<file path="src/rtl/wb_periph_mux.sv">
// wb_periph_mux: single-master Wishbone decoder to pinmux (s0) and I2C target (s1); terminates misses/timeouts itself.
// Define WB_MUX_ERR_STATUS_EN to add m_err_o, err_cnt_o and last_err_addr_o.
module wb_periph_mux #(
   parameter int unsigned          ADDR_W      = 32,
   parameter int unsigned          DATA_W      = 32,
   parameter logic [ADDR_W-1:0]    S0_BASE     = 32'h0000_1000,
   parameter logic [ADDR_W-1:0]    S1_BASE     = 32'h0000_2000,
   parameter logic [ADDR_W-1:0]    ADDR_MASK   = 32'h000F_F000,
   parameter int unsigned          TIMEOUT_CYC = 16,
   parameter logic [DATA_W-1:0]    ERR_DATA    = 32'hDEAD_BEEF
) (
   input  logic                  clk_i,
   input  logic                  rst_ni,
   input  logic [ADDR_W-1:0]     m_addr_i,
   input  logic [DATA_W-1:0]     m_data_i,
   output logic [DATA_W-1:0]     m_data_o,
   input  logic                  m_wr_en_i,
   input  logic [DATA_W/8-1:0]   m_byte_en_i,
   input  logic                  m_stb_i,
   input  logic                  m_cyc_i,
   output logic                  m_ack_o,
`ifdef WB_MUX_ERR_STATUS_EN
   output logic                  m_err_o,
   output logic [7:0]            err_cnt_o,
   output logic [ADDR_W-1:0]     last_err_addr_o,
`endif
   output logic [ADDR_W-1:0]     s_addr_o,
   output logic [DATA_W-1:0]     s_data_o,
   output logic                  s_wr_en_o,
   output logic [DATA_W/8-1:0]   s_byte_en_o,
   output logic                  s0_cyc_o,
   output logic                  s0_stb_o,
   input  logic [DATA_W-1:0]     s0_data_i,
   input  logic                  s0_ack_i,
   output logic                  s1_cyc_o,
   output logic                  s1_stb_o,
   input  logic [DATA_W-1:0]     s1_data_i,
   input  logic                  s1_ack_i
);
   localparam int unsigned CW = (TIMEOUT_CYC > 2) ? $clog2(TIMEOUT_CYC) : 1;
   localparam logic [CW-1:0] C_LAST = CW'(TIMEOUT_CYC - 1);

   typedef enum logic [1:0] {IDLE, ACTIVE, RESP} state_t;

   state_t        r_state;
   logic [CW-1:0] r_cnt;
   logic          r_sel;
   logic          w_hit0, w_hit1, w_ack, w_tmo;

   assign w_hit0 = (m_addr_i & ADDR_MASK) == S0_BASE;
   assign w_hit1 = (m_addr_i & ADDR_MASK) == S1_BASE;
   assign w_ack  = r_sel ? s1_ack_i : s0_ack_i;
   assign w_tmo  = m_cyc_i && !w_ack && r_cnt == C_LAST;

   always_ff @(posedge clk_i or negedge rst_ni) begin
      if (!rst_ni) begin
         r_state <= IDLE;
         r_cnt <= '0;
         r_sel <= 1'b0;
         m_data_o <= '0;
         m_ack_o <= 1'b0;
         s_addr_o <= '0;
         s_data_o <= '0;
         s_wr_en_o <= 1'b0;
         s_byte_en_o <= '0;
         {s0_cyc_o, s0_stb_o, s1_cyc_o, s1_stb_o} <= '0;
      end else begin
         case (r_state)
            IDLE: if (m_cyc_i && m_stb_i) begin
               s_addr_o <= m_addr_i;
               s_data_o <= m_data_i;
               s_wr_en_o <= m_wr_en_i;
               s_byte_en_o <= m_byte_en_i;
               r_cnt <= '0;
               if (w_hit0 || w_hit1) begin
                  r_sel <= !w_hit0;
                  {s0_cyc_o, s0_stb_o} <= {2{w_hit0}};
                  {s1_cyc_o, s1_stb_o} <= {2{!w_hit0}};
                  r_state <= ACTIVE;
               end else begin
                  m_data_o <= ERR_DATA;
                  r_state <= RESP;
               end
            end
            ACTIVE: begin
               r_cnt <= r_cnt + 1'b1;
               if (!m_cyc_i || w_ack || w_tmo)
                  {s0_cyc_o, s0_stb_o, s1_cyc_o, s1_stb_o} <= '0;
               if (!m_cyc_i) begin
                  r_state <= IDLE;
               end else if (w_ack || w_tmo) begin
                  m_data_o <= w_ack ? (r_sel ? s1_data_i : s0_data_i) : ERR_DATA;
                  m_ack_o <= 1'b1;
                  r_state <= RESP;
               end
            end
            RESP: begin
               // A miss enters RESP with ack low, so it raises ack one cycle later.
               m_ack_o <= !m_ack_o;
               if (m_ack_o) r_state <= IDLE;
            end
            default: r_state <= IDLE;
         endcase
      end
   end

`ifdef WB_MUX_ERR_STATUS_EN
   logic w_err_evt;

   assign w_err_evt = (r_state == IDLE && m_cyc_i && m_stb_i && !w_hit0 && !w_hit1) ||
                      (r_state == ACTIVE && w_tmo);

   always_ff @(posedge clk_i or negedge rst_ni) begin
      if (!rst_ni) begin
         m_err_o <= 1'b0;
         err_cnt_o <= '0;
         last_err_addr_o <= '0;
      end else begin
         m_err_o <= (r_state == RESP && !m_ack_o) || (r_state == ACTIVE && w_tmo);
         if (w_err_evt) begin
            if (err_cnt_o != 8'hFF) err_cnt_o <= err_cnt_o + 1'b1;
            last_err_addr_o <= (r_state == IDLE) ? m_addr_i : s_addr_o;
         end
      end
   end
`endif
endmodule

</file>
<file path="config.mk">
export PLATFORM = ihp-sg13g2
export DESIGN_NAME = wb_periph_mux
export DESIGN_NICKNAME = d
export VERILOG_FILES = /design/src/rtl/wb_periph_mux.sv
export SDC_FILE = /design/constraint.sdc
export NUM_CORES = 1
export LEC_CHECK = 0
export ABC_AREA = 1
export BUFFER_PORTS_ARGS = -buffer_cell sg13g2_buf_1
export CAP_MARGIN = 5
export CORE_MARGIN = 20
export CORE_UTILIZATION = 44
export CTS_CLUSTER_SIZE = 5
export DETAILED_ROUTE_END_ITERATION = 10
export GPL_TIMING_DRIVEN = 0
export MAX_ROUTING_LAYER = Metal4
export PLACE_DENSITY_LB_ADDON = 0.05
export SYNTH_ARGS = -nofsm -noshare
export SYNTH_HDL_FRONTEND = slang
export SYNTH_SLANG_ARGS = --single-unit
</file>
<file path="constraint.sdc">
create_clock -name clk_i -period 1.08 [get_ports clk_i]
set_input_delay 0.324 -clock clk_i [delete_from_list [all_inputs] [get_ports clk_i]]
set_output_delay 0.324 -clock clk_i [all_outputs]
set_load 0.05 [all_outputs]
</file>
<file path="ihp-sg13g2_excerpts/config.mk">
# From ihp-sg13g2/config.mk (excerpt)
# The design's config.mk overrides what is set with ?=.
export DONT_USE_CELLS += \
sg13g2_lgcp_1 \
sg13g2_sighold \
sg13g2_slgcp_1 \
sg13g2_dfrbp_2
export CORE_MARGIN ?= 17.5
export PLACE_DENSITY ?= 0.65
export MIN_ROUTING_LAYER    ?= Metal2
export MAX_ROUTING_LAYER    ?= Metal5
</file>
<file path="ihp-sg13g2_excerpts/tech.lef">
# From ihp-sg13g2/lef/sg13g2_tech.lef (excerpt)
LAYER Metal2
  TYPE ROUTING ;
  DIRECTION VERTICAL ;
  PITCH 0.48 ;
  WIDTH 0.20 ;
END Metal2
LAYER Metal3
  TYPE ROUTING ;
  DIRECTION HORIZONTAL ;
  PITCH 0.42 ;
  WIDTH 0.20 ;
END Metal3
LAYER Metal4
  TYPE ROUTING ;
  DIRECTION VERTICAL ;
  PITCH 0.48 ;
  WIDTH 0.20 ;
END Metal4
LAYER Metal5
  TYPE ROUTING ;
  DIRECTION HORIZONTAL ;
  PITCH 0.42 ;
  WIDTH 0.20 ;
END Metal5
# From ihp-sg13g2/lef/sg13g2_stdcell.lef (excerpt)
SITE CoreSite
  CLASS CORE ;
  SIZE 0.48 BY 3.78 ;
END CoreSite
</file>
<file path="ihp-sg13g2_excerpts/setRC.tcl">
# From ihp-sg13g2/setRC.tcl (excerpt)
# kohm/um and pF/um, for estimates until the routed wires are extracted.
set_layer_rc -layer Metal2 -resistance 2.53519E-03 -capacitance 1.69121E-04
set_layer_rc -layer Metal3 -resistance 1.54329E-03 -capacitance 1.82832E-04
set_layer_rc -layer Metal4 -resistance 6.31424E-04 -capacitance 1.66454E-04
set_layer_rc -layer Metal5 -resistance 6.84051E-04 -capacitance 8.57431E-05
set_wire_rc -signal -resistance 2.07259E-03 -capacitance 1.73072E-04
set_wire_rc -clock -resistance 2.48603E-03 -capacitance 1.44812E-04
</file>
<file path="ihp-sg13g2_excerpts/cells.lib">
/* An excerpt, not the whole library; the values are those that the flow read. Cells: for some kinds
   of gate, the type with the most instances after synthesis of run 1. Some cells of the worst setup
   path after layout of run 1 are included. Some of that path's arcs have their delay table, with
   only the index points near the path's slews and loads. Everything else is left out. */
/* ihp-sg13g2/lib/sg13g2_stdcell_typ_1p20V_25C.lib */
library (sg13g2_stdcell_typ_1p20V_25C) {
  delay_model : table_lookup;
  capacitive_load_unit (1,pf);
  leakage_power_unit : "1pW";
  time_unit : "1ns";
  voltage_unit : "1V";
  nom_temperature : 25;
  nom_voltage : 1.2;
  operating_conditions (sg13g2_stdcell_typ_1p20V_25C) {
    process : 1;
    temperature : 25;
    voltage : 1.2;
  }
  lu_table_template (TIMING_DELAY_7x7ds1) {
    variable_1 : input_net_transition;
    variable_2 : total_output_net_capacitance;
  }
  cell (sg13g2_buf_8) {
    area : 23.5872;
    pin (X) {
      direction : "output";
      function : "A";
      timing () {
        related_pin : "A";
        timing_sense : positive_unate;
        timing_type : combinational;
        cell_rise (TIMING_DELAY_7x7ds1) {
          index_1 ("0.0186, 0.0966, 0.174");
          index_2 ("0.001, 0.1872");
          values ( \
            "0.0558704, 0.128711", \
            "0.0936785, 0.167695", \
            "0.118276, 0.194256" \
          );
        }
      }
    }
    pin (A) {
      direction : "input";
      capacitance : 0.00856578;
      rise_capacitance : 0.00870885;
      fall_capacitance : 0.00842272;
    }
  }
  cell (sg13g2_dfrbpq_1) {
    area : 48.9888;
    cell_leakage_power : 510.516;
    pin (Q) {
      direction : "output";
      function : "IQ";
    }
    pin (CLK) {
      direction : "input";
      capacitance : 0.00276968;
      rise_capacitance : 0.00296935;
      fall_capacitance : 0.00253673;
    }
    pin (D) {
      direction : "input";
      capacitance : 0.00141962;
      rise_capacitance : 0.00140953;
      fall_capacitance : 0.00142972;
    }
    pin (RESET_B) {
      direction : "input";
      capacitance : 0.00508666;
      rise_capacitance : 0.00509659;
      fall_capacitance : 0.00507838;
    }
    ff (IQ,IQN) {
      clear : "RESET_B'";
      clocked_on : "CLK";
      next_state : "D";
    }
  }
  cell (sg13g2_dfrbpq_2) {
    area : 50.8032;
    pin (Q) {
      direction : "output";
      function : "IQ";
      timing () {
        related_pin : "CLK";
        timing_sense : non_unate;
        timing_type : rising_edge;
        cell_rise (TIMING_DELAY_7x7ds1) {
          index_1 ("0.0186, 0.0966");
          index_2 ("0.001, 0.0468");
          values ( \
            "0.167479, 0.239245", \
            "0.205028, 0.276785" \
          );
        }
      }
    }
    pin (CLK) {
      direction : "input";
      capacitance : 0.00277906;
      rise_capacitance : 0.00297907;
      fall_capacitance : 0.00254571;
    }
    pin (D) {
      direction : "input";
      capacitance : 0.00142328;
      rise_capacitance : 0.00141333;
      fall_capacitance : 0.00143324;
    }
    pin (RESET_B) {
      direction : "input";
      capacitance : 0.00513072;
      rise_capacitance : 0.00514108;
      fall_capacitance : 0.00512209;
    }
    ff (IQ,IQN) {
      clear : "RESET_B'";
      clocked_on : "CLK";
      next_state : "D";
    }
  }
  cell (sg13g2_inv_4) {
    area : 10.8864;
    pin (Y) {
      direction : "output";
      function : "!(A)";
      timing () {
        related_pin : "A";
        timing_sense : negative_unate;
        timing_type : combinational;
        cell_fall (TIMING_DELAY_7x7ds1) {
          index_1 ("0.0186, 0.0966, 0.174");
          index_2 ("0.001, 0.0936");
          values ( \
            "0.0162646, 0.0721143", \
            "0.0319803, 0.117677", \
            "0.0399339, 0.151627" \
          );
        }
      }
    }
    pin (A) {
      direction : "input";
      capacitance : 0.0112211;
      rise_capacitance : 0.0114223;
      fall_capacitance : 0.0110198;
    }
  }
  cell (sg13g2_mux2_1) {
    area : 18.144;
    cell_leakage_power : 246.339;
    pin (X) {
      direction : "output";
      function : "(!S*A0)+(S*A1)";
    }
    pin (A0) {
      direction : "input";
      capacitance : 0.00278055;
      rise_capacitance : 0.00282301;
      fall_capacitance : 0.00273808;
    }
    pin (A1) {
      direction : "input";
      capacitance : 0.00288461;
      rise_capacitance : 0.0029269;
      fall_capacitance : 0.00284232;
    }
    pin (S) {
      direction : "input";
      capacitance : 0.00505031;
      rise_capacitance : 0.00509659;
      fall_capacitance : 0.00500403;
    }
  }
  cell (sg13g2_nand2_2) {
    area : 10.8864;
    cell_leakage_power : 160.595;
    pin (Y) {
      direction : "output";
      function : "!(A*B)";
      timing () {
        related_pin : "A";
        timing_sense : negative_unate;
        timing_type : combinational;
        cell_rise (TIMING_DELAY_7x7ds1) {
          index_1 ("0.0186, 0.0966");
          index_2 ("0.001, 0.0468");
          values ( \
            "0.0204448, 0.0866931", \
            "0.0389719, 0.129352" \
          );
        }
        cell_fall (TIMING_DELAY_7x7ds1) {
          index_1 ("0.0186, 0.0966, 0.174");
          index_2 ("0.001, 0.0468");
          values ( \
            "0.027759, 0.128487", \
            "0.0486642, 0.169885", \
            "0.0604594, 0.205843" \
          );
        }
      }
    }
    pin (A) {
      direction : "input";
      capacitance : 0.00559162;
      rise_capacitance : 0.00568422;
      fall_capacitance : 0.00549903;
    }
    pin (B) {
      direction : "input";
      capacitance : 0.00571313;
      rise_capacitance : 0.00595231;
      fall_capacitance : 0.00547395;
    }
  }
  cell (sg13g2_nor2_2) {
    area : 10.8864;
    pin (Y) {
      direction : "output";
      function : "!(A+B)";
      timing () {
        related_pin : "B";
        timing_sense : negative_unate;
        timing_type : combinational;
        cell_rise (TIMING_DELAY_7x7ds1) {
          index_1 ("0.0186, 0.0966");
          index_2 ("0.001, 0.0234");
          values ( \
            "0.0310609, 0.0993172", \
            "0.0515849, 0.133242" \
          );
        }
      }
    }
    pin (A) {
      direction : "input";
      capacitance : 0.00580332;
      rise_capacitance : 0.0057576;
      fall_capacitance : 0.00584904;
    }
    pin (B) {
      direction : "input";
      capacitance : 0.00560432;
      rise_capacitance : 0.00575112;
      fall_capacitance : 0.00545751;
    }
  }
}
</file>
# The excerpt's cells in the synthesized netlist of run 1
# lib_cell n area_um2
set synth_cell_usage {}
lappend synth_cell_usage {dfrbpq_1 111 5437.8}
lappend synth_cell_usage {mux2_1 68 1233.8}
lappend synth_cell_usage {nand2_2 61 664.1}
lappend synth_cell_usage {buf_8 7 165.1}
lappend synth_cell_usage {inv_4 1 10.9}
lappend synth_cell_usage {nor2_2 1 10.9}
lappend synth_cell_usage {{types not in the excerpt (16)} 230 1836.1}
lappend synth_cell_usage {total 479 9358.6}

# Cell delays on the worst setup path of the routed design of run 1
# Extracted parasitics: loads include the wires, and delays are computed at the effective capacitance, not at the whole load.
dict set report layout_launch {
  path_kind {register -> register}
  launch_clock_arrival_ns 0.2972
}
# lib_cell pins edge_in_out input_wire_delay_ns input_slew_ns fanout load_cap_pF arc_delay_ns out_arrival_ns
set layout_arcs {}
lappend layout_arcs {dfrbpq_2 {CLK to Q} {rise to rise} 0.0000 0.0305 2 0.0183 0.2002 0.4975}
lappend layout_arcs {inv_4 {A to Y} {rise to fall} 0.0002 0.0497 2 0.0084 0.0279 0.5256}
lappend layout_arcs {nor2_2 {B to Y} {fall to rise} 0.0000 0.0177 4 0.0165 0.0777 0.6033}
lappend layout_arcs {buf_1 {A to X} {rise to rise} 0.0002 0.0836 1 0.0066 0.0938 0.6974}
lappend layout_arcs {nand2_2 {B to Y} {rise to fall} 0.0000 0.0377 2 0.0099 0.0594 0.7568}
lappend layout_arcs {nand2_2 {A to Y} {fall to rise} 0.0000 0.0482 1 0.0062 0.0360 0.7928}
lappend layout_arcs {nor2b_2 {B_N to Y} {rise to rise} 0.0001 0.0308 1 0.0155 0.1272 0.9200}
lappend layout_arcs {buf_8 {A to X} {rise to rise} 0.0004 0.0844 6 0.0282 0.0984 1.0187}
lappend layout_arcs {nand2_2 {A to Y} {rise to fall} 0.0005 0.0297 5 0.0402 0.1193 1.1385}
lappend layout_arcs {buf_8 {A to X} {fall to fall} 0.0003 0.1449 2 0.0286 0.1256 1.2644}
lappend layout_arcs {buf_16 {A to X} {fall to fall} 0.0004 0.0304 8 0.0556 0.0782 1.3430}
lappend layout_arcs {nand2_2 {A to Y} {fall to rise} 0.0014 0.0261 1 0.0075 0.0320 1.3763}
lappend layout_arcs {nand2_2 {A to Y} {rise to fall} 0.0001 0.0319 1 0.0047 0.0398 1.4162}
dict set report layout_capture {
  t_arrival_ns 1.4163
  required_ns 1.2539
  path_slack_ns -0.1624
}

==> flow_summary.ini, run 1 <==
[logic_synthesis]
synth-simple-area-share = 0.196
syn_area_per_cell_um2 = 19.5
synth_top_area_cell = dfrbpq_1
yosys_warnings = 1
synth_mux_area_frac = 0.132
synth_area_leaders = dfrbpq_1, mux2_1, nand2_2
syn_area_mm2 = 0.00936
synth_comb_area_leader = simple AND/OR/NAND/NOR gates
synthXorXnorAreaFrac = 0.00155
synth.distinct_cells = 22
synth_compound_area_frac = 0.0428
syn_inst = 479
ys.flop_type = dfrbpq_1
synth_nets = 618
synth_top_area_frac = 0.581
ys_seq_area_frac = 0.581
synth-seq-cells = 111

[worst_setup_path]
max_stage_delay_ns = 0.20
cp-end-kind = flop
worstPathArrival_ns = 1.42
cp_slowest_cell = dfrbpq_2
path_cells = inv_4, nor2_2, buf_1, nand2_2, nand2_2, nor2b_2, buf_8, nand2_2, buf_8, buf_16, nand2_2, nand2_2
crit_path_start_kind = flop
critPathTopFamily = simple AND/OR/NAND/NOR gates
required_ns = 1.25
critPathBufInv = 5
path_max_fanout = 8
path_class = flop to flop
crit_top_cell = nand2_2

[sta]
tightest_slew_ns = 0.252
finalWorstSetupSlack_ns = -0.162
period_share = 1.15
layout_min_cycle_time_ns = 1.24
drv_fanout = 1
setup_violations = 51
final_hold_viol_count = 0
relSlewSlack = 0.900
clock_skew_ns = 0.0139
grt_setup_unrepaired = yes
slew_violations = 0
fmax_mhz = 805

[clocking]
htreeDepth = 4
cts_inserted_buffers = 17
cts_tree = built
clock_sink_count = 111
cts_buffer_depth = 2
cts_root_buffer = buf_8
clock_latency_ns = 0.30
clk_pin_slew_ns = 0.03
ctsHoldBuffers = 0

[pwr]
ir_drop_uv = 18100
power.total_w = 0.0181
p_per_area_mw_per_mm2 = 1370
p_leak_nw = 546

[route]
highest_layer = Metal4
wl_metal3_um = 10900
drtAntennaViolNets = 0
routed_wl_um = 24600
routed_via_density = 5.33
first_iter_violations = 161
dr.pass1.iters = 4
post_drt_wl_per_cell_um = 29.4
dr_wl_metal4_um = 559
wl_metal2_um = 13100
vias = 4450
drc = 0

[final_layout]
utilization = 0.650
nets = 975
n_antenna_cell = 0
drive_above_1_share = 0.228
fill_cells = 1026
area_growth_pct = 41.2

[grt]
grt_overflow = 0
antenna_found_initial = 0
grt_usage = 0.129
grt_start_max_net_pins = 17
grt_pass1_wl_um = 35200
grt_pass1_vias = 4849

[floorplanning]
core_area_mm2 = 0.0203
core.rowCount = 37
io_pins = 245
die_area_mm2 = 0.0345
die_w_um = 186
fp.dieH_um = 186
tapCellCount = 0
start_util = 0.460

[job]
maxCapViolCount = 0

[place]
gp_congestion = 0.728
port_buffers = 244
place_hpwl_um = 19700

[hold_path]
min-delay-path-class = input port to flop

[status]
status = finished, violations left
violations = fanout limit, setup timing
worst paths after layout:
check | cells after the start | slack (ns) | to | startpoint
setup reg to reg | 12 | -0.16 | m_data_o[20] | r_state[0]
setup / recovery | 12 | -0.16 | m_data_o[20] | r_state[0]
hold / removal | 2 | 0.21 | s_data_o[16] | m_data_i[16]
hold reg to reg | 2 | 0.28 | m_data_o[29] | m_data_o[29]
min in group asynchronous | 3 | 0.58 | r_state[1] | rst_ni
max in group asynchronous | 5 | 0.12 | s_byte_en_o[1] | rst_ni
final cells by class:
type | instances | area, um^2 | share of cell area
Timing Repair Buffer | 340 | 2990 | 0.226
Multi-Input combinational cell | 323 | 3550 | 0.268
Clock buffer | 17 | 749 | 0.0567
Inverter | 15 | 92.5 | 0.00700
Buffer | 28 | 383 | 0.0290
Sequential cell | 111 | 5450 | 0.412
Clock inverter | 1 | 5.44 | 0.000412
worst reg2reg max path, stage by stage, from the launching register on:
cell and delay [ns]:
dfrbpq_2 0.20, inv_4 0.03, nor2_2 0.08, buf_1 0.09, nand2_2 0.06, nand2_2 0.04, nor2b_2 0.13, buf_8 0.10
nand2_2 0.12, buf_8 0.13, buf_16 0.08, nand2_2 0.03, nand2_2 0.04
layer usage:
metal | up-vias | global-route usage
Metal1 | 2391 | -
Metal2 | 1982 | 0.236
Metal3 | 77 | 0.144
Metal4 | 0 | 0.00328
Metal5 | - | -
synth_stat cells (3+ instances only):
| master | n |
|---|---|
| mux2_1 | 68 |
| nor3_1 | 3 |
| nand2_2 | 61 |
| a21oi_1 | 14 |
| o21ai_1 | 29 |
| buf_1 | 13 |
| nor2_1 | 60 |
| dfrbpq_1 | 111 |
| nand2_1 | 44 |
| inv_1 | 13 |
| buf_8 | 7 |
| buf_2 | 10 |
| nand3_1 | 37 |
registers in the layout, summed over array words and instances, names as in the netlist:
| name | count |
|---|---|
| m_ack_o | 1 |
| m_data_o | 32 |
| r_cnt | 4 |
| r_sel | 1 |
| r_state | 2 |
| s0_stb_o | 1 |
| s1_stb_o | 1 |
| s_addr_o | 32 |
| s_byte_en_o | 4 |
| s_data_o | 32 |
| s_wr_en_o | 1 |
cells in the final DEF, fill, tap and decap left out, types with 3 or more instances in the layout:
master / count
buf_2: 51
buf_4: 8
nor2_2: 3
dfrbpq_1: 105
a21oi_1: 14
nand2_2: 72
buf_8: 23
buf_1: 282
dfrbpq_2: 6
mux2_1: 68
buf_16: 21
o21ai_1: 29
nor2_1: 58
nand3_1: 37
inv_1: 14
nand2_1: 33
through the flow:
step	setup WS [ns]	instances	instance area, um^2	hold slack [ns]	setup TNS [ns]
after floorplan	-0.0788	479	9360	0.262	-2.31
after global placement	-2.11	723	11100	0.275	-259.12
after detailed placement	-0.618	769	11500	0.277	-65.85
after CTS	-0.107	823	12900	0.186	-2.85
after global routing	-0.217	835	13200	0.173	-9.33
final	-0.162	835	13200	0.208	-4.93
cell families (layout without fill, tap and decap cells):
group / Yosys count / after routing
xor+xnor: 1 / 1
buf+inv: 45 / 401
compound gates: 44 / 44
simple gates: 210 / 210
mux: 68 / 68
flops: 111 / 111
where the power goes:
| group | total (W) | internal (W) | switching [W] |
|---|---|---|---|
| combinational | 0.00630 | 0.00209 | 0.00421 |
| clock | 0.00337 | 0.00222 | 0.00115 |
| sequential | 0.00845 | 0.00787 | 0.000581 |
| total | 0.0181 | 0.0122 | 0.00594 |
timing repair:
item / CTS / global route
pin swaps: 15 / 4
gates cloned: 0 / 0
setup buffers: 46 / 20
resized for setup: 81 / 61
endpoints found under the setup margin: 116 / 127
Power figures use the tool's default switching activity.
==> run 2: changes to the inputs <==
Settings changed: CORE_MARGIN 20 to 35, PLACE_DENSITY_LB_ADDON 0.05 to 0.12.
==> flow_summary.ini, run 2 (same netlist as run 1, synthesis figures left out) <==
[place]
place_ws_ns = -0.583
port_buffers = 244
post_dp_cell_area_mm2 = 0.0115
gp_congestion = 0.761
place_hpwl_um = 22800

[final_layout]
regArea_mm2 = 0.00545
final_area_mm2 = 0.0133
fill_cells = 1035
final_common_cell = buf_1
layout_common_cells = buf_1, dfrbpq_1, nand2_2
drive_above_1_share = 0.245
area_growth_pct = 42.5
nets = 953
largestRegisters = m_data_o (32), s_addr_o (32), s_data_o (32)
multi_input_area_mm2 = 0.00354
n_antenna_cell = 0

[status]
violations = fanout limit, setup timing
status = finished, violations left

[pwr]
p_int_w = 0.0123
p_per_area_mw_per_mm2 = 1380
clockPowerShare = 0.182
p_comb_frac = 0.357
seqPwrFrac = 0.460
swShare = 0.329
p_leak_nw = 542
ir_drop_uv = 15900
p_switching_w = 0.00604

[grt]
grt_usage = 0.102
grt_pass1_wl_um = 37100
grt_start_max_net_pins = 17
grt-busiest-layer = Metal2
grt_pass1_vias = 4743
use_metal3 = 0.124
grt_overflow = 0
antenna_found_initial = 0
metal2_usage = 0.176
groute.layer.metal4.usage = 0

[clocking]
clock_sink_count = 111
cts_root_buffer = buf_8
ctsHoldBuffers = 0
clock_latency_ns = 0.30
cts_tree = built
cts_inserted_buffers = 17
cts_buffer_depth = 2
clk_pin_slew_ns = 0.03
htreeDepth = 4

[worst_setup_path]
path_max_fanout = 8
path_class = flop to flop
ff2ff_path_depth = 11
worstPathArrival_ns = 1.38
cp-end-kind = flop
required_ns = 1.25
crit_path_start_kind = flop

[sta]
fmax_mhz = 830
drv_fanout = 1
layout_min_cycle_time_ns = 1.21
grt_setup_unrepaired = yes
clock_skew_ns = 0.0159
relSlewSlack = 0.892
final_hold_viol_count = 0
slew_violations = 0
tightest_slew_ns = 0.272
finalWorstSetupSlack_ns = -0.125
period_share = 1.12
setup_violations = 77

[route]
routed_via_density = 5.42
drc = 0
routed_wl_um = 27200
drtAntennaViolNets = 0
dr.pass1.iters = 4
vias = 4405
post_drt_wl_per_cell_um = 33.4
first_iter_violations = 208

[floorplanning]
start_util = 0.460
die_area_mm2 = 0.0466
core_area_mm2 = 0.0203
io_pins = 245
core.rowCount = 37
fp.dieH_um = 216
tapCellCount = 0
die_w_um = 216

[job]
maxCapViolCount = 0

[hold_path]
min_path_cells = 2
min-delay-path-class = input port to flop
## run 2: cell types whose count changed in the layout (fill, tap and decap cells not counted), sizes merged
cell,change
buf,-22
## run 2: worst max-delay path: stages (launching register included)
cell      delay, ns
dfrbpq_1       0.21
inv_2          0.05
nor2_2         0.10
nand2_2        0.09
nand2_1        0.05
nor2b_2        0.12
buf_8          0.09
nand2_2        0.12
buf_8          0.12
buf_16         0.08
nand2_2        0.03
nand2_2        0.04
## run 2: final cells by class
type	count	share of cell area
sequential	111	0.408
multi-input combinational	323	0.265
buffer	28	0.0415
timing repair buffer	318	0.222
inverter	15	0.00667
clock buffer	17	0.0562
clock inverter	1	0.000408
## run 2: layer usage
layer | routed length, um | vias up
Metal5 | 0 | -
Metal4 | 374 | 0
Metal3 | 12700 | 60
Metal2 | 14100 | 2003
Metal1 | - | 2342
## run 2: worst paths after layout
path	start	endpoint	slack (ns)
min in group asynchronous	rst_ni	m_data_o[2]	0.39
hold / removal	m_byte_en_i[2]	s_byte_en_o[2]	0.21
setup reg to reg	r_state[0]	m_data_o[8]	-0.13
hold reg to reg	m_data_o[6]	m_data_o[6]	0.28
setup / recovery	r_state[0]	m_data_o[8]	-0.13
max in group asynchronous	rst_ni	m_data_o[3]	0.13
## run 2: power groups by stage
stage | Sequential, W | Combinational (W) | Clock [W]
finish | 0.00846 | 0.00657 | 0.00335
global route | 0.00859 | 0.00695 | 0.00356
CTS | 0.00845 | 0.00617 | 0.00341
detailed placement | 0.00848 | 0.00595 | 0
global placement | 0.00847 | 0.00585 | 0
floorplan | 0.0111 | 0.00149 | 0
## run 2: metrics by stage
stage | utilization | setup TNS (ns) | hold slack, ns | total power, W | instances
2_1_floorplan | - | -2.31 | 0.262 | 0.0126 | 479
3_3_place_gp | 0.547 | -253.25 | 0.275 | 0.0143 | 723
3_5_place_dp | 0.563 | -71.99 | 0.278 | 0.0144 | 768
4_1_cts | 0.622 | -3.39 | 0.196 | 0.0180 | 801
5_1_grt | 0.656 | -6.75 | 0.179 | 0.0191 | 813
6_report | 0.656 | -4.06 | 0.214 | 0.0184 | 813
## run 2: timing repair
action,CTS,global route
pin swaps,12,5
endpoints found under the setup margin,131,139
hold endpoints to repair,0,0
setup buffers,16,14
resized for setup,68,98
==> run 3: changes to the inputs <==
--- a/config.mk
+++ b/config.mk
@@ -15,2 +15,3 @@
 export GPL_TIMING_DRIVEN = 0
+export HOLD_SLACK_MARGIN = 0.05
 export MAX_ROUTING_LAYER = Metal4
==> constraint.sdc (replaced) <==
create_clock -name clk_i -period 1.08 [get_ports clk_i]
set_input_delay 0.108 -clock clk_i [delete_from_list [all_inputs] [get_ports clk_i]]
set_output_delay 0.108 -clock clk_i [all_outputs]
set_load 0.05 [all_outputs]
==> flow_summary.ini, run 3 (same netlist as run 1, synthesis figures left out) <==
[status]
status = finished, violations left
violations = fanout limit, setup timing

[place]
place_ws_ns = -0.574
post_dp_cell_area_mm2 = 0.0115
place_hpwl_um = 23000
port_buffers = 244
gp_congestion = 0.764

[clocking]
clock_latency_ns = 0.29
htreeDepth = 4
cts_inserted_buffers = 17
cts_tree = built
clk_pin_slew_ns = 0.03
cts_buffer_depth = 2
clock_sink_count = 111
cts_root_buffer = buf_8

[sta]
setup_violations = 33
final_hold_viol_count = 0
drv_fanout = 1
tightest_slew_ns = 0.277
grt_setup_unrepaired = yes
relSlewSlack = 0.889
layout_min_cycle_time_ns = 1.17
clock_skew_ns = 0.00790
period_share = 1.09
finalWorstSetupSlack_ns = -0.0933
fmax_mhz = 852
worst_hold_slack_ns = 0.0845
slew_violations = 0
tns_ns = -2.58

[final_layout]
layout_common_cells = buf_1, dfrbpq_1, dlygate4sd3_1
final_area_mm2 = 0.0140
final_common_cell = buf_1
largestRegisters = m_data_o (32), s_addr_o (32), s_data_o (32)
n_antenna_cell = 0
drive_above_1_share = 0.161
nets = 1020
area_growth_pct = 49.7
fill_cells = 915

[floorplanning]
die_w_um = 216
core_area_mm2 = 0.0203
fp.dieH_um = 216
io_pins = 245
start_util = 0.460
die_area_mm2 = 0.0466
tapCellCount = 0
core.rowCount = 37

[worst_setup_path]
path_depth = 10
crit_top_cell = nand2_2
max_stage_delay_ns = 0.20
critPathBufInv = 3
cp_slowest_cell = dfrbpq_1
worstPathArrival_ns = 1.35
critPathTopFamily = simple AND/OR/NAND/NOR gates
path_cells = nand3_1, nor2_2, nor3_2, nor2b_2, buf_8, nand2_2, buf_8, buf_16, nand2_2, nand2_2
cp-end-kind = flop
ff2ff_path_depth = 10
path_class = flop to flop
path_max_fanout = 8
crit_path_start_kind = flop
required_ns = 1.25

[route]
routed_via_density = 5.38
dr.pass1.iters = 4
vias = 4733
drtAntennaViolNets = 0
routed_wl_um = 29000
drc = 0
post_drt_wl_per_cell_um = 33.0
first_iter_violations = 237

[pwr]
p_per_area_mw_per_mm2 = 1300
ir_drop_uv = 18200
p_comb_frac = 0.349
seqPwrFrac = 0.466
p_int_w = 0.0121
swShare = 0.334
p_switching_w = 0.00606
clockPowerShare = 0.185
p_leak_nw = 525

[grt]
grt_usage = 0.112
grt_start_max_net_pins = 17
grt_pass1_vias = 5164
grt_pass1_wl_um = 40900
grt_overflow = 0
antenna_found_initial = 0

[hold_path]
min-delay-path-class = input port to flop
min_path_cells = 5

[job]
maxCapViolCount = 0
==> run 3: cell types whose count changed in the layout (fill, tap and decap cells not counted), sizes merged <==
cell / previous run / this run
dlygate4sd3: 0 / 69
buf: 363 / 361
==> run 3: tightest hold or removal path, cell delays in order <==
cell	delay, ns
buf_1	0.05
nand2_1	0.04
a21oi_1	0.06
nand3_1	0.04
nand2_1	0.04
==> run 3: power groups by stage <==
stage / registers (W) / logic, W / clock network (W)
after detailed placement: 0.00847 / 0.00595 / 0
after global placement: 0.00847 / 0.00585 / 0
after floorplan: 0.0111 / 0.00149 / 0
after global routing: 0.00860 / 0.00674 / 0.00354
final: 0.00846 / 0.00633 / 0.00336
after CTS: 0.00845 / 0.00629 / 0.00341
==> run 3: area by class of cell <==
class | count | area [um^2] | area share
inverters | 15 | 88.9 | 0.00634
repair buffers | 385 | 3820 | 0.273
clock inverters | 1 | 5.44 | 0.000388
flip-flops and latches | 111 | 5450 | 0.389
multi-input cells | 323 | 3530 | 0.252
clock buffers | 17 | 749 | 0.0535
plain buffers | 28 | 374 | 0.0267
==> run 3: through the flow <==
stage                      util  total power [W]  cells
after global routing      0.689           0.0189    880
after detailed placement  0.564           0.0144    770
after global placement    0.547           0.0143    723
final                     0.689           0.0182    880
after floorplan               -           0.0126    479
after CTS                 0.680           0.0181    879
==> run 3: repair_timing <==
item | CTS | global route
hold buffers | 69 | 0
setup buffers | 24 | 6
hold endpoints to repair | 69 | 0
gates resized for setup | 64 | 25
pin swaps | 11 | 9
endpoints found under the setup margin | 104 | 82
==> run 3: worst paths after layout <==
path	start	to	slack, ns
worst max-delay path	r_cnt[2]	m_data_o[6]	-0.09
worst min-delay path	s1_data_i[22]	m_data_o[22]	0.08
worst max register to register	r_cnt[2]	m_data_o[6]	-0.09
worst min register to register	m_data_o[20]	m_data_o[20]	0.28
max in group asynchronous	rst_ni	s_data_o[30]	0.10
min in group asynchronous	rst_ni	r_sel	0.21
==> run 3: routing by layer <==
metal	track usage	vias up	routed length [um]
Metal3	0.132	77	13100
Metal2	0.198	2174	15400
Metal5	-	-	0
Metal1	-	2482	-
Metal4	0.000944	0	590
